[src/rtl/sim_imem_pipe.sv]
// Pipelined, back-pressured instruction memory for simulation: requests are read
// from the memory image, delayed LATENCY cycles, then returned in order from a FIFO.
module sim_imem_pipe #(
    parameter int INST_WIDTH = 32,
    parameter int ADDR_WIDTH = 32,
    parameter int LATENCY    = 1,
    parameter int DEPTH      = 4
) (
    input  logic                  clock,
    input  logic                  reset,
    input  logic                  ioIMem_valid,
    output logic                  ioIMem_ready,
    input  logic [ADDR_WIDTH-1:0] ioIMem_pc,
    input  logic                  ioIMem_flush,
    output logic                  ioIMem_respValid,
    input  logic                  ioIMem_respReady,
    output logic [INST_WIDTH-1:0] ioIMem_inst,
    output logic                  ioIMem_err,
    output logic                  ioIMem_busy
);

    localparam int WORDS = INST_WIDTH / 32;
    localparam int CNT_W = $clog2(DEPTH + 1);
    localparam int PTR_W = (DEPTH > 1) ? $clog2(DEPTH) : 1;

    // Memory image seen by the core: a fixed function of the word address.
    function automatic logic [31:0] dpic_imem_read(input logic [ADDR_WIDTH-1:0] addr);
        logic [31:0] a;
        a = 32'(addr);
        return {a[15:0], a[31:16]} ^ 32'hDEAD_BEEF;
    endfunction

    function automatic logic [PTR_W-1:0] nextPtr(input logic [PTR_W-1:0] p);
        return (p == PTR_W'(DEPTH - 1)) ? '0 : p + PTR_W'(1);
    endfunction

    logic [CNT_W-1:0]      count;
    logic [CNT_W-1:0]      fifoCount;
    logic [PTR_W-1:0]      wrPtr;
    logic [PTR_W-1:0]      rdPtr;
    logic                  accept;
    logic                  pop;
    logic                  enq;
    logic                  fetchErr;
    logic [INST_WIDTH-1:0] fetchData;

    logic [LATENCY-1:0]    dlyVld_p;
    logic [LATENCY-1:0]    dlyErr_p;
    logic [INST_WIDTH-1:0] dlyInst_p [LATENCY];

    logic [INST_WIDTH-1:0] fifoInst [DEPTH];
    logic [DEPTH-1:0]      fifoErr;

    assign ioIMem_ready     = reset && !ioIMem_flush && (count < CNT_W'(DEPTH));
    assign accept           = ioIMem_valid && ioIMem_ready;
    assign ioIMem_respValid = (fifoCount != '0);
    assign pop              = ioIMem_respValid && ioIMem_respReady && !ioIMem_flush;
    assign enq              = dlyVld_p[LATENCY-1];
    assign ioIMem_busy      = (count != '0);
    assign ioIMem_inst      = ioIMem_respValid ? fifoInst[rdPtr] : '0;
    assign ioIMem_err       = ioIMem_respValid && fifoErr[rdPtr];

    // Fetch: memory is only read for accepted, word-aligned requests.
    always_comb begin
        fetchErr  = (ioIMem_pc[1:0] != 2'b00);
        fetchData = '0;
        if (accept && !fetchErr) begin
            for (int k = 0; k < WORDS; k++) begin
                fetchData[32*k +: 32] = dpic_imem_read(ioIMem_pc + ADDR_WIDTH'(4 * k));
            end
        end
    end

    // Delay line: stage 0 loads on accept, the last stage feeds the FIFO.
    always_ff @(posedge clock or negedge reset) begin
        if (!reset) begin
            dlyVld_p <= '0;
        end else if (ioIMem_flush) begin
            dlyVld_p <= '0;
        end else begin
            dlyVld_p[0] <= accept;
            for (int k = 1; k < LATENCY; k++) begin
                dlyVld_p[k] <= dlyVld_p[k-1];
            end
        end
    end

    always_ff @(posedge clock) begin
        if (accept) begin
            dlyInst_p[0] <= fetchData;
            dlyErr_p[0]  <= fetchErr;
        end
        for (int k = 1; k < LATENCY; k++) begin
            if (dlyVld_p[k-1]) begin
                dlyInst_p[k] <= dlyInst_p[k-1];
                dlyErr_p[k]  <= dlyErr_p[k-1];
            end
        end
    end

    // Response FIFO and outstanding count; count covers delay line plus FIFO.
    always_ff @(posedge clock or negedge reset) begin
        if (!reset) begin
            wrPtr     <= '0;
            rdPtr     <= '0;
            fifoCount <= '0;
            count     <= '0;
        end else if (ioIMem_flush) begin
            wrPtr     <= '0;
            rdPtr     <= '0;
            fifoCount <= '0;
            count     <= '0;
        end else begin
            if (enq) begin
                wrPtr <= nextPtr(wrPtr);
            end
            if (pop) begin
                rdPtr <= nextPtr(rdPtr);
            end
            fifoCount <= fifoCount + CNT_W'(enq) - CNT_W'(pop);
            count     <= count + CNT_W'(accept) - CNT_W'(pop);
        end
    end

    always_ff @(posedge clock) begin
        if (enq) begin
            fifoInst[wrPtr] <= dlyInst_p[LATENCY-1];
            fifoErr[wrPtr]  <= dlyErr_p[LATENCY-1];
        end
    end

endmodule

[config.mk]
export PLATFORM = asap7
export DESIGN_NAME = sim_imem_pipe
export DESIGN_NICKNAME = d
export VERILOG_FILES = /design/src/rtl/sim_imem_pipe.sv
export SDC_FILE = /design/constraint.sdc
export NUM_CORES = 1
export LEC_CHECK = 0
export BUFFER_PORTS_ARGS = -buffer_cell BUFx2_ASAP7_75t_R
export CORE_MARGIN = 1
export CORE_UTILIZATION = 60
export CORNER = BC
export DETAILED_ROUTE_END_ITERATION = 7
export PLACE_DENSITY = 0.93
export SYNTH_ARGS = -nofsm -noshare
export SYNTH_HDL_FRONTEND = slang
export SYNTH_SLANG_ARGS = --single-unit
[constraint.sdc]
# times in ps, capacitances in fF
create_clock -name clock -period 490 [get_ports clock]
set_input_delay 24.5 -clock clock [delete_from_list [all_inputs] [get_ports clock]]
set_output_delay 24.5 -clock clock [all_outputs]
set_load 1 [all_outputs]
==> key figures, run 1 <==
Yosys
  • Post-synth top area share: 42.15%
  • Sequential area share after synthesis: 45.80%
  • Cell Area, Synth: 114.2 µm²
  • Synth Register Bits: 176
  • Synth area leaders: DFFHQNx1 (42%), NAND2x1 (10%), OA21x2 (9.4%)
  • Cell taking the most area after synthesis: DFFHQNx1
  • Syn_area_per_cell: 0.1361 µm²
  • Warnings from Yosys: 1
  • Synthesized instance count: 839
  • Synth cell types: 26

Placed design
  • # port buffers: 72
  • GPL Wtd Cong: 0.5428
  • HPWL after DPL: 1249 µm

Die
  • Row cnt: 50
  • Width of the die: 15.79 µm
  • Core area: 185.2 µm²
  • Initial Util: 61.65%
  • Io pins: 73
  • Die H: 15.79 µm
  • Die ar.: 249.4 µm²

GRT
  • GR Util All Layers: 10.61%
  • First-pass GRT wire length: 3440 µm
  • Pin count of the biggest net entering global routing: 68
  • Vias in the first global route: 7,386
  • Total congestion overflow: 0

Detailed routing
  • Detail Route Antenna Nets: 0
  • Iteration-0 DRC Markers: 153
  • DRT Pass-1 Iters: 4
  • DR vias/cell: 7.029
  • Final WL: 2087 µm
  • Remaining DRCs: 0
  • WL/cell: 1.896 µm
  • Via count: 7,739

Power and ir drop
  • Max IR drop VDD: 4.973 mV
  • Power Dens Cells: 16,260 nW/µm²
  • Leak: 87.79 nW

Worst setup path
  • Setup CP Type: reg -> out
  • R2R depth: 3
  • CP Launch Type: flop
  • WP data required: 466 ps
  • R2R Setup Slk: 237 ps
  • R2R Path End: fifoInst[1][24]$_DFFE_PP_
  • Crit path from: rdPtr[0]$_DFFE_PN0P_
  • CP Capture Type: primary output
  • CP arrival: 311 ps
  • Crit-path max FO: 36
  • Reg2reg start: dlyVld_p$_DFF_PN0_

Cells and area
  • Fillers: 786
  • # diodes: 0
  • Fin util: 71.20%
  • Nets: 1,027
  • Flip-flop and latch area: 52.28 µm²
  • Synthesis-to-finish area growth: 15.49%
  • Layout cell share with drive strength beyond 1: 46.75%
  • Footprint of the multi-input gates: 52.55 µm²

Clock network
  • H-tree depth: 4
  • Root buf cell: BUFx4
  • Post_cts resized: 0
  • Clock sinks: 176
  • Hold-fix buffers at CTS: 97
  • CTS tree: done
  • Max Buffers Root-to-Sink: 2
  • Clock transition at path regs: 13 ps
  • Clk Latency, worst-skew pair: 63 ps
  • CTS Buf Count: 17
  • Post-CTS setup buffers: 0

STA
  • Setup TNS Final: 0 ps
  • Slew margin rel.: 28.26%
  • Min Tclk post-route: 335.7 ps
  • Fmax: 2979 MHz
  • Unrepaired setup endpoints after global routing: no
  • Slew at the pin closest to its max-slew limit: 229.6 ps
  • Setup-failing EPs final: 0
  • Slew Limit Fails: 0
  • Clock Skews: 3.557 ps
  • Final-report hold violation count: 0
  • Period utilization: 68.52%

Status
  • Run status: completed

Hold path
  • Hold crit path type: in -> async

Job
  • MaxCap Viol Count: 0
## worst max path at each step
stage | slack (ps) | to | cells past startpoint
4_1_cts | 162 | ioIMem_inst[6] | 5
6_report | 154 | ioIMem_inst[1] | 5
5_1_grt | 146 | ioIMem_inst[3] | 5
3_3_place_gp | 232 | ioIMem_inst[1] | 5
3_5_place_dp | 229 | ioIMem_inst[6] | 5
2_1_floorplan | 241 | count[2]$_DFF_PN0_ | 9
## where the power goes
| part | internal [mW] | switching, mW |
|---|---|---|
| Combinational | 0.410 | 0.292 |
| Sequential | 0.783 | 0.123 |
| Clock | 0.334 | 0.203 |
| Total | 1.53 | 0.617 |
## kinds of logic (layout without fill, tap and decap cells)
kind of cell	Yosys count	count (layout)	share of synthesized area (%)
other	1	11	0.03831
xor gates and xnor gates	7	7	0.9834
DFF	176	176	45.80
AOI/OAI and AO/OA	273	273	27.24
adders and majority gates	2	2	0.3576
and+or+nand+nor	227	227	17.42
buffers and inverters	153	305	8.161
## cell type report
| type | count | share of cell area [%] |
|---|---|---|
| Sequential cell | 176 | 39.65 |
| Clock inverter | 3 | 0.1990 |
| Tie cell | 11 | 0.3649 |
| Clock buffer | 29 | 4.456 |
| Inverter | 91 | 3.041 |
| Tap cell | 100 | 2.212 |
| Multi-Input combinational cell | 509 | 39.85 |
| Timing Repair Buffer | 182 | 10.22 |
## state kept, by name (all words and copies together), names as in the netlist
name / count
count: 3
fifoErr: 4
fifoInst: 128
dlyErr_p: 1
dlyInst_p: 32
rdPtr: 2
dlyVld_p: 1
wrPtr: 2
fifoCount: 3
## Yosys cell counts
cell type and number:
OA21x2 105, DFFASRHQNx1 11, XOR2x2 2, OAI21x1 2
AO32x1 1, INVx1 89, BUFx3 10, AOI21x1 66
AO21x1 3, NOR2x1 2, INVx2 2, DFFHQNx1 165
BUFx12f 3, OR4x2 1, BUFx2 48, NAND2x1 135
TIEHIx1 1, OAI22x1 30, AND2x2 70, OR3x1 7
OA211x2 66, OR2x2 1, FAx1 2, XNOR2x2 5
BUFx6f 1, AND3x1 11
## worst max-delay path: stages (launching register included)
cell         delay (ps)
DFFASRHQNx1         102
BUFx3                52
NAND2x1              23
OA211x2              22
OA21x2               16
BUFx2                13
## placed cells by master (no fill, tap or decap), types with 7 or more instances in the layout
| cell | netlist | routed |
|---|---|---|
| BUFx2 | 48 | 174 |
| DFFHQNx1 | 165 | 165 |
| NAND2x1 | 135 | 135 |
| OA21x2 | 105 | 105 |
| INVx1 | 89 | 89 |
| AND2x2 | 70 | 70 |
| AOI21x1 | 66 | 66 |
| OA211x2 | 66 | 66 |
| OAI22x1 | 30 | 30 |
| BUFx10 | 0 | 16 |
| DFFASRHQNx1 | 11 | 11 |
| TIEHIx1 | 1 | 11 |
| AND3x1 | 11 | 9 |
| BUFx3 | 10 | 9 |
| OR3x1 | 7 | 7 |
## per-layer routing
metal | part of all wire [%] | global-route usage, % | up-vias | wire (µm)
M7 | 0 | 0 | - | 0
M6 | 0 | 0 | 0 | 0
M5 | 2.4 | 2.479 | 0 | 51
M4 | 11 | 3.260 | 59 | 234
M3 | 52 | 22.51 | 454 | 1081
M2 | 34 | 23.31 | 4178 | 720
M1 | - | - | 3048 | -
## metrics by stage
stage                     setup WS, ps  power [mW]  hold WS (ps)  std cells  area (µm²)
after global placement           232.0       1.584         29.04        969       118.4
after detailed placement         228.9       1.594         28.99        969       118.4
after global routing             146.2       2.204       0.03213       1101       131.8
after floorplan                  240.7       1.454         7.597        849       114.6
final                            154.3       2.144        0.9973       1101       131.8
after CTS                        162.5       2.145       0.01017       1098       131.6
(Power assumes the default switching activity.)
==> inputs of run 2 (changes only) <==
--- a/config.mk
+++ b/config.mk
@@ -7,10 +7,10 @@
 export LEC_CHECK = 0
 export BUFFER_PORTS_ARGS = -buffer_cell BUFx2_ASAP7_75t_R
 export CORE_MARGIN = 1
-export CORE_UTILIZATION = 60
+export CORE_UTILIZATION = 54
 export CORNER = BC
 export DETAILED_ROUTE_END_ITERATION = 7
-export PLACE_DENSITY = 0.93
+export PLACE_DENSITY = 0.89
 export SYNTH_ARGS = -nofsm -noshare
 export SYNTH_HDL_FRONTEND = slang
 export SYNTH_SLANG_ARGS = --single-unit
==> constraint.sdc (replaced) <==
# times in ps, capacitances in fF
create_clock -name clock -period 286 [get_ports clock]
set_input_delay 14.3 -clock clock [delete_from_list [all_inputs] [get_ports clock]]
set_output_delay 14.3 -clock clock [all_outputs]
set_load 1 [all_outputs]
==> run 2 against run 1 <==
Against the previous run: count of clock-buffer cells in the layout down 4; wire length up 2.4%; critical path depth did not move; hold slack improved by 1.2 ps; clock skew rose by 0.92 ps; global-route usage decreased by 0.87 points; non-clock buffer count rose by 39; final area increased by 2.5%; register-to-register slack got worse by 200 ps; flip-flop and latch count did not move; final cell count rose by 4.1%; critical path type unchanged.
==> key figures, run 2 (synthesis results as in run 1) <==
Power and ir drop
  • Seq pwr share: 42.0% (-0.2 points)
  • Net switching power: 1.074 mW (+74%)
  • Max IR drop VDD: 7.036 mV (+41%)
  • Leak: 90.34 nW (+2.9%)
  • Internal power: 2.571 mW (+68%)
  • Power Dens Cells: 26,960 nW/µm² (+66%)
  • Overall power: 3.645 mW (+70%)
  • Clock power frac: 24.4% (-0.6 points)
  • Comb power frac: 33.7% (+1.0 points)
  • Sw Ratio: 29.46% (+0.68 points)

Cells and area
  • Fillers: 949 (+21%)
  • # diodes: 0 (unchanged)
  • Fin util: 65.28% (-5.9 points)
  • Layout cell share with drive strength beyond 1: 48.85% (+2.1 points)
  • Largest registers: fifoInst x128, dlyInst_p x32, fifoErr x4
  • Biggest register: fifoInst
  • Commonest non-fill, non-tap cell in the layout: BUFx2
  • Max reg flops: 128 (unchanged)
  • Synthesis-to-finish area growth: 18.42%
  • Most frequent cells in the layout: BUFx2 (207), DFFHQNx1 (165), NAND2x1 (135)
  • Nets: 1,066 (+3.8%)

Placed design
  • Pre-CTS setup slack: 38.07 ps (-190.9 ps)
  • GPL Wtd Cong: 0.5272 (-2.9%)
  • HPWL after DPL: 1227 µm (-1.8%)
  • # port buffers: 72 (unchanged)

Detailed routing
  • Top Metal Used: M5
  • WL M2: 767 µm (+6.5%)
  • Iteration-0 DRC Markers: 176 (+15%)
  • DRT Pass-1 Iters: 4 (unchanged)
  • Detail Route Antenna Nets: 0 (unchanged)
  • M4 wire length: 225 µm (-3.8%)
  • Via count: 7,867 (+1.7%)
  • Remaining DRCs: 0 (unchanged)
  • DR vias/cell: 6.865 (-2.3%)
  • Final WL: 2138 µm (+2.4%)
  • Routed wl M3: 1086 µm (+0.46%)
  • WL/cell: 1.866 µm (-1.6%)

Die
  • Row cnt: 53 (+6.0%)
  • Width of the die: 16.54 µm (+4.7%)
  • Die H: 16.54 µm (+4.7%)
  • Core area: 207.1 µm² (+12%)
  • Io pins: 73 (unchanged)
  • Die ar.: 273.5 µm² (+9.7%)
  • Initial Util: 55.13% (-6.5 points)

Worst setup path
  • CP Capture Type: primary output
  • CP top delay family: buffers and inverters
  • WP data required: 272 ps (-194 ps)
  • Crit-path max FO: 88 (+140%)
  • CP max stage delay: 47 ps (-55 ps)
  • R2R Setup Slk: 36 ps (-201 ps)
  • CP Launch Type: flop
  • Worst path cell trace: BUFx6f > NAND2x1 > OA211x2 > OA21x2 > BUFx2
  • Setup crit end: ioIMem_inst[23]
  • Reg2reg start: fifoCount[1]$_DFF_PN0_
  • Setup CP Type: reg -> out
  • CP arrival: 253 ps (-58 ps)
  • R2R depth: 9 (+6)
  • Critical path depth: 5 (unchanged)
  • Bufs and invs on worst path: 2 (unchanged)
  • Critical path's slowest cell: DFFASRHQNx1
  • Crit path from: rdPtr[0]$_DFFE_PN0P_
  • R2R Path End: count[2]$_DFF_PN0_

STA
  • Setup-failing EPs final: 0 (unchanged)
  • Fmax: 3743 MHz
  • Min Tclk post-route: 267.1 ps
  • Worst setup margin: 18.86 ps (-135.4 ps)
  • Setup TNS Final: 0 ps (unchanged)
  • Clock Skews: 4.477 ps (+0.9201 ps)
  • Period utilization: 93.41%
  • Final-report hold violation count: 0 (unchanged)
  • Slew at the pin closest to its max-slew limit: 135.7 ps (-93.87 ps)
  • Slew margin rel.: 57.60% (+29 points)
  • Slew Limit Fails: 0 (unchanged)
  • Unrepaired setup endpoints after global routing: no

Clock network
  • Root buf cell: BUFx4
  • CTS tree: done
  • Post-CTS setup buffers: 0 (unchanged)
  • H-tree depth: 4 (unchanged)
  • Max Buffers Root-to-Sink: 2 (unchanged)
  • Clk Latency, worst-skew pair: 64 ps (about the same)
  • Clock sinks: 176 (unchanged)
  • CTS Buf Count: 17 (unchanged)
  • Clock transition at path regs: 15 ps (+2 ps)

Hold path
  • Hold_sp: ioIMem_pc[5]
  • Hold Path Cell Cnt: 6
  • Hold crit path type: in -> reg

GRT
  • Total congestion overflow: 0 (unchanged)
  • First-pass GRT wire length: 3518 µm (+2.3%)
  • Pin count of the biggest net entering global routing: 89 (+31%)
  • GR Util All Layers: 9.743% (-0.87 points)
  • Vias in the first global route: 7,458 (+0.97%)

Job
  • MaxCap Viol Count: 0 (unchanged)

Status
  • Run status: completed
[run 2: worst reg2reg max path: stages (launching register included)]
cell,delay [ps]
DFFASRHQNx1,48
AND3x1,25
INVx1,12
AND3x1,28
XNOR2x2,28
OR2x2,17
FAx1,17
XNOR2x2,29
XNOR2x2,20
AND2x2,14
[run 2: metal layers]
layer / track usage (%) / up-vias
M1: - / 3126
M2: 21.87 / 4233
M3: 20.13 / 442
M4: 2.729 / 66
M5: 2.782 / 0
M6: 0 / 0
M7: 0 / -
[run 2: timing repair]
action,4_1_cts,5_1_grt
endpoints found under the hold margin,51,0
gates resized for setup,0,1
endpoints found under the setup margin,0,33
hold buffers,133,0
[run 2: layout make-up]
type	count	area (µm²)	area share (%)
tie	11	0.4811	0.3559
clock buffer	25	5.176	3.829
inverter	91	4.024	2.977
sequential	176	52.28	38.68
multi-input combinational	509	52.55	38.87
tap	106	3.091	2.286
clock inverter	7	0.8894	0.6579
timing repair buffer	221	16.69	12.35
[run 2: worst min-delay path by stage]
| stage | slack (ps) | endpoint |
|---|---|---|
| 2_1_floorplan | -3 | count[0]$_DFF_PN0_ |
| 3_3_place_gp | 19 | count[0]$_DFF_PN0_ |
| 3_5_place_dp | 19 | count[0]$_DFF_PN0_ |
| 4_1_cts | 0.3 | dlyInst_p[0][25]$_SDFFCE_PN0P_ |
| 5_1_grt | 0.6 | dlyInst_p[0][18]$_SDFFCE_PN0P_ |
| 6_report | 2 | dlyInst_p[0][21]$_SDFFCE_PN0P_ |
[run 2: power groups by stage]
stage / Sequential [mW] / Clock, mW / Combinational, mW
after floorplan: 1.54 / 0 / 0.949
after global placement: 1.56 / 0 / 1.16
after detailed placement: 1.56 / 0 / 1.17
after CTS: 1.53 / 0.893 / 1.23
after global routing: 1.54 / 0.920 / 1.29
final: 1.53 / 0.888 / 1.23
[run 2: through the flow]
step / instances / instance area, µm² / hold slack [ps]
after floorplan: 849 / 114.6 / -2.604
after global placement: 981 / 119.4 / 19.11
after detailed placement: 981 / 119.4 / 18.91
after CTS: 1146 / 135.2 / 0.2525
after global routing: 1146 / 135.2 / 0.5541
final: 1146 / 135.2 / 2.153
==> inputs of run 3 (changes only) <==
--- a/config.mk
+++ b/config.mk
@@ -7,10 +7,10 @@
 export LEC_CHECK = 0
 export BUFFER_PORTS_ARGS = -buffer_cell BUFx2_ASAP7_75t_R
 export CORE_MARGIN = 1
-export CORE_UTILIZATION = 54
+export CORE_UTILIZATION = 35
 export CORNER = BC
 export DETAILED_ROUTE_END_ITERATION = 7
-export PLACE_DENSITY = 0.89
+export PLACE_DENSITY = 0.66
 export SYNTH_ARGS = -nofsm -noshare
 export SYNTH_HDL_FRONTEND = slang
 export SYNTH_SLANG_ARGS = --single-unit
==> run 3 against run 2 <==
Against the previous run: global-route usage decreased by 3.0 points; highest routed layer unchanged; clock power decreased by 6.5%; fmax decreased by 1.8%; critical endpoint is now ioIMem_inst[15]; core utilization decreased by 23 points.
==> key figures, run 3 (synthesis results as in run 1) <==
Status
  • Run status: completed

Detailed routing
  • DRT Pass-1 Iters: 4 (unchanged)
  • Remaining DRCs: 0 (unchanged)
  • Final WL: 2203 µm (+3.0%)
  • Iteration-0 DRC Markers: 133 (-24%)
  • DR vias/cell: 6.515 (-5.1%)
  • Via count: 7,701 (-2.1%)
  • Detail Route Antenna Nets: 0 (unchanged)
  • WL/cell: 1.864 µm (about the same)

Placed design
  • HPWL after DPL: 1329 µm (+8.3%)
  • Placed Cells incl. Taps: 1,007 (+2.7%)
  • GPL Wtd Cong: 0.5205 (-1.3%)
  • Pre-CTS setup slack: 38.58 ps (+0.5075 ps)
  • Area post-placement: 120.2 µm² (+0.63%)
  • # port buffers: 72 (unchanged)

Worst setup path
  • Crit-path max FO: 72 (-18%)
  • CP arrival: 258 ps (+5 ps)
  • Crit path from: rdPtr[0]$_DFFE_PN0P_
  • CP Launch Type: flop
  • Reg2reg start: fifoCount[1]$_DFF_PN0_
  • Setup CP Type: reg -> out
  • WP data required: 272 ps (about the same)
  • CP Capture Type: primary output

Cells and area
  • Commonest non-fill, non-tap cell in the layout: BUFx2
  • Most frequent cells in the layout: BUFx2 (216), DFFHQNx1 (165), NAND2x1 (135)
  • Synthesis-to-finish area growth: 19.81%
  • Biggest register: fifoInst
  • Largest registers: fifoInst x128, dlyInst_p x32, fifoErr x4
  • Nets: 1,076 (+0.94%)
  • Max reg flops: 128 (unchanged)
  • # diodes: 0 (unchanged)
  • Layout cell share with drive strength beyond 1: 49.33% (+0.49 points)
  • Non-filler instance count after layout: 1,182 (+3.1%)
  • Fin area: 136.8 µm² (+1.2%)

Die
  • Die ar.: 402.4 µm² (+47%)
  • Row cnt: 66 (+25%)
  • Core area: 320.4 µm² (+55%)
  • Die H: 20.06 µm (+21%)
  • Width of the die: 20.06 µm (+21%)
  • Initial Util: 35.63% (-19 points)
  • Io pins: 73 (unchanged)

STA
  • Period utilization: 95.15% (+1.7 points)
  • Min Tclk post-route: 272.1 ps (+4.996 ps)
  • Slew at the pin closest to its max-slew limit: 138.9 ps (+3.245 ps)
  • Final-report hold violation count: 0 (unchanged)
  • Clock Skews: 7.251 ps (+2.774 ps)
  • Setup TNS Final: 0 ps (unchanged)
  • Fmax: 3675 MHz (-1.8%)
  • Setup-failing EPs final: 0 (unchanged)
  • Slew Limit Fails: 0 (unchanged)
  • Slew margin rel.: 56.59% (-1.0 points)
  • Worst setup margin: 13.86 ps (-4.996 ps)
  • Unrepaired setup endpoints after global routing: no

Clock network
  • CTS tree: done
  • H-tree depth: 4 (unchanged)
  • Clock transition at path regs: 15 ps (about the same)
  • Clock sinks: 176 (unchanged)
  • Root buf cell: BUFx4
  • Max Buffers Root-to-Sink: 2 (unchanged)
  • CTS Buf Count: 17 (unchanged)
  • Clk Latency, worst-skew pair: 66 ps (+2 ps)
  • Post-CTS setup buffers: 0 (unchanged)

Job
  • MaxCap Viol Count: 0 (unchanged)

GRT
  • First-pass GRT wire length: 3537 µm (+0.54%)
  • Vias in the first global route: 7,221 (-3.2%)
  • GR Util All Layers: 6.789% (-3.0 points)
  • Total congestion overflow: 0 (unchanged)
  • Pin count of the biggest net entering global routing: 73 (-18%)

Power and ir drop
  • Sw Ratio: 30.45% (+0.99 points)
  • Net switching power: 1.093 mW (+1.7%)
  • Clock power frac: 23.1% (-1.3 points)
  • Internal power: 2.496 mW (-2.9%)
  • Power Dens Cells: 26,240 nW/µm² (-2.7%)
  • Seq pwr share: 42.6% (+0.6 points)
  • Overall power: 3.589 mW (-1.5%)
  • Leak: 90.29 nW (about the same)
  • Max IR drop VDD: 5.911 mV (-16%)
  • Comb power frac: 34.3% (+0.6 points)

Hold path
  • Hold_sp: ioIMem_pc[5]
  • Hold crit path type: in -> reg
==> run 3: cell types whose count changed in the layout (fill, tap and decap cells not counted), moves of 2 or more <==
| cell | previous run | this run |
|---|---|---|
| BUFx2 | 207 | 216 |
| BUFx24 | 3 | 1 |
| BUFx4f | 3 | 1 |
| CKINVDCx5p33 | 1 | 3 |
==> run 3: critical path, stage by stage, from the launching register on <==
cell and delay (ps):
DFFASRHQNx1 49, BUFx6f 28, NAND2x1 28, OA211x2 23
OA21x2 17, BUFx2 14
==> run 3: per-stage QoR <==
step / utilization (%) / hold WS, ps
3_5_place_dp: 37.50 / 18.66
5_1_grt: 42.68 / 0.02781
2_1_floorplan: - / -2.604
6_report: 42.68 / 0.9223
4_1_cts: 42.54 / 0.02963
3_3_place_gp: 37.50 / 18.74
==> run 3: area by class of cell <==
type                       instances  area [µm²]
fill                            1604       183.7
multi-input combinational        509       52.55
sequential                       176       52.28
timing repair buffer             231       17.42
clock buffer                      21       4.228
inverter                          91       4.024
tap                              132       3.849
clock inverter                    11       1.939
tie                               11      0.4811
==> run 3: per-layer routing <==
| metal | vias to the layer above | wire (µm) | global-route usage, % |
|---|---|---|---|
| M6 | 0 | 0 | 0 |
| M2 | 4200 | 947 | 16.05 |
| M1 | 3146 | - | - |
| M4 | 66 | 146 | 1.664 |
| M3 | 289 | 1055 | 13.55 |
| M5 | 0 | 53 | 1.736 |
| M7 | - | 0 | 0 |
==> run 3: worst paths after layout <==
path | slack, ps | to | cells after the start
worst min-delay path | 0.9 | dlyInst_p[0][21]$_SDFFCE_PN0P_ | 6
worst min register to register | 36 | fifoInst[2][4]$_DFFE_PP_ | 1
worst max register to register | 35 | count[2]$_DFF_PN0_ | 9
worst max-delay path | 14 | ioIMem_inst[15] | 5
max in group asynchronous | 266 | rdPtr[1]$_DFFE_PN0P_ | 5
min in group asynchronous | 1 | wrPtr[1]$_DFFE_PN0P_ | 5
==> run 3: repair_timing <==
item                                   CTS  global route
endpoints found under the hold margin   51             6
hold buffers                           137             6
setup endpoints to repair                0            33
gates resized for setup                  0             1
==> run 3: power groups by stage <==
| stage | sequential, mW | combinational, mW | clock, mW |
|---|---|---|---|
| floorplan | 1.54 | 0.949 | 0 |
| global placement | 1.56 | 1.17 | 0 |
| detailed placement | 1.56 | 1.18 | 0 |
| CTS | 1.53 | 1.24 | 0.837 |
| global route | 1.54 | 1.31 | 0.865 |
| finish | 1.53 | 1.23 | 0.830 |
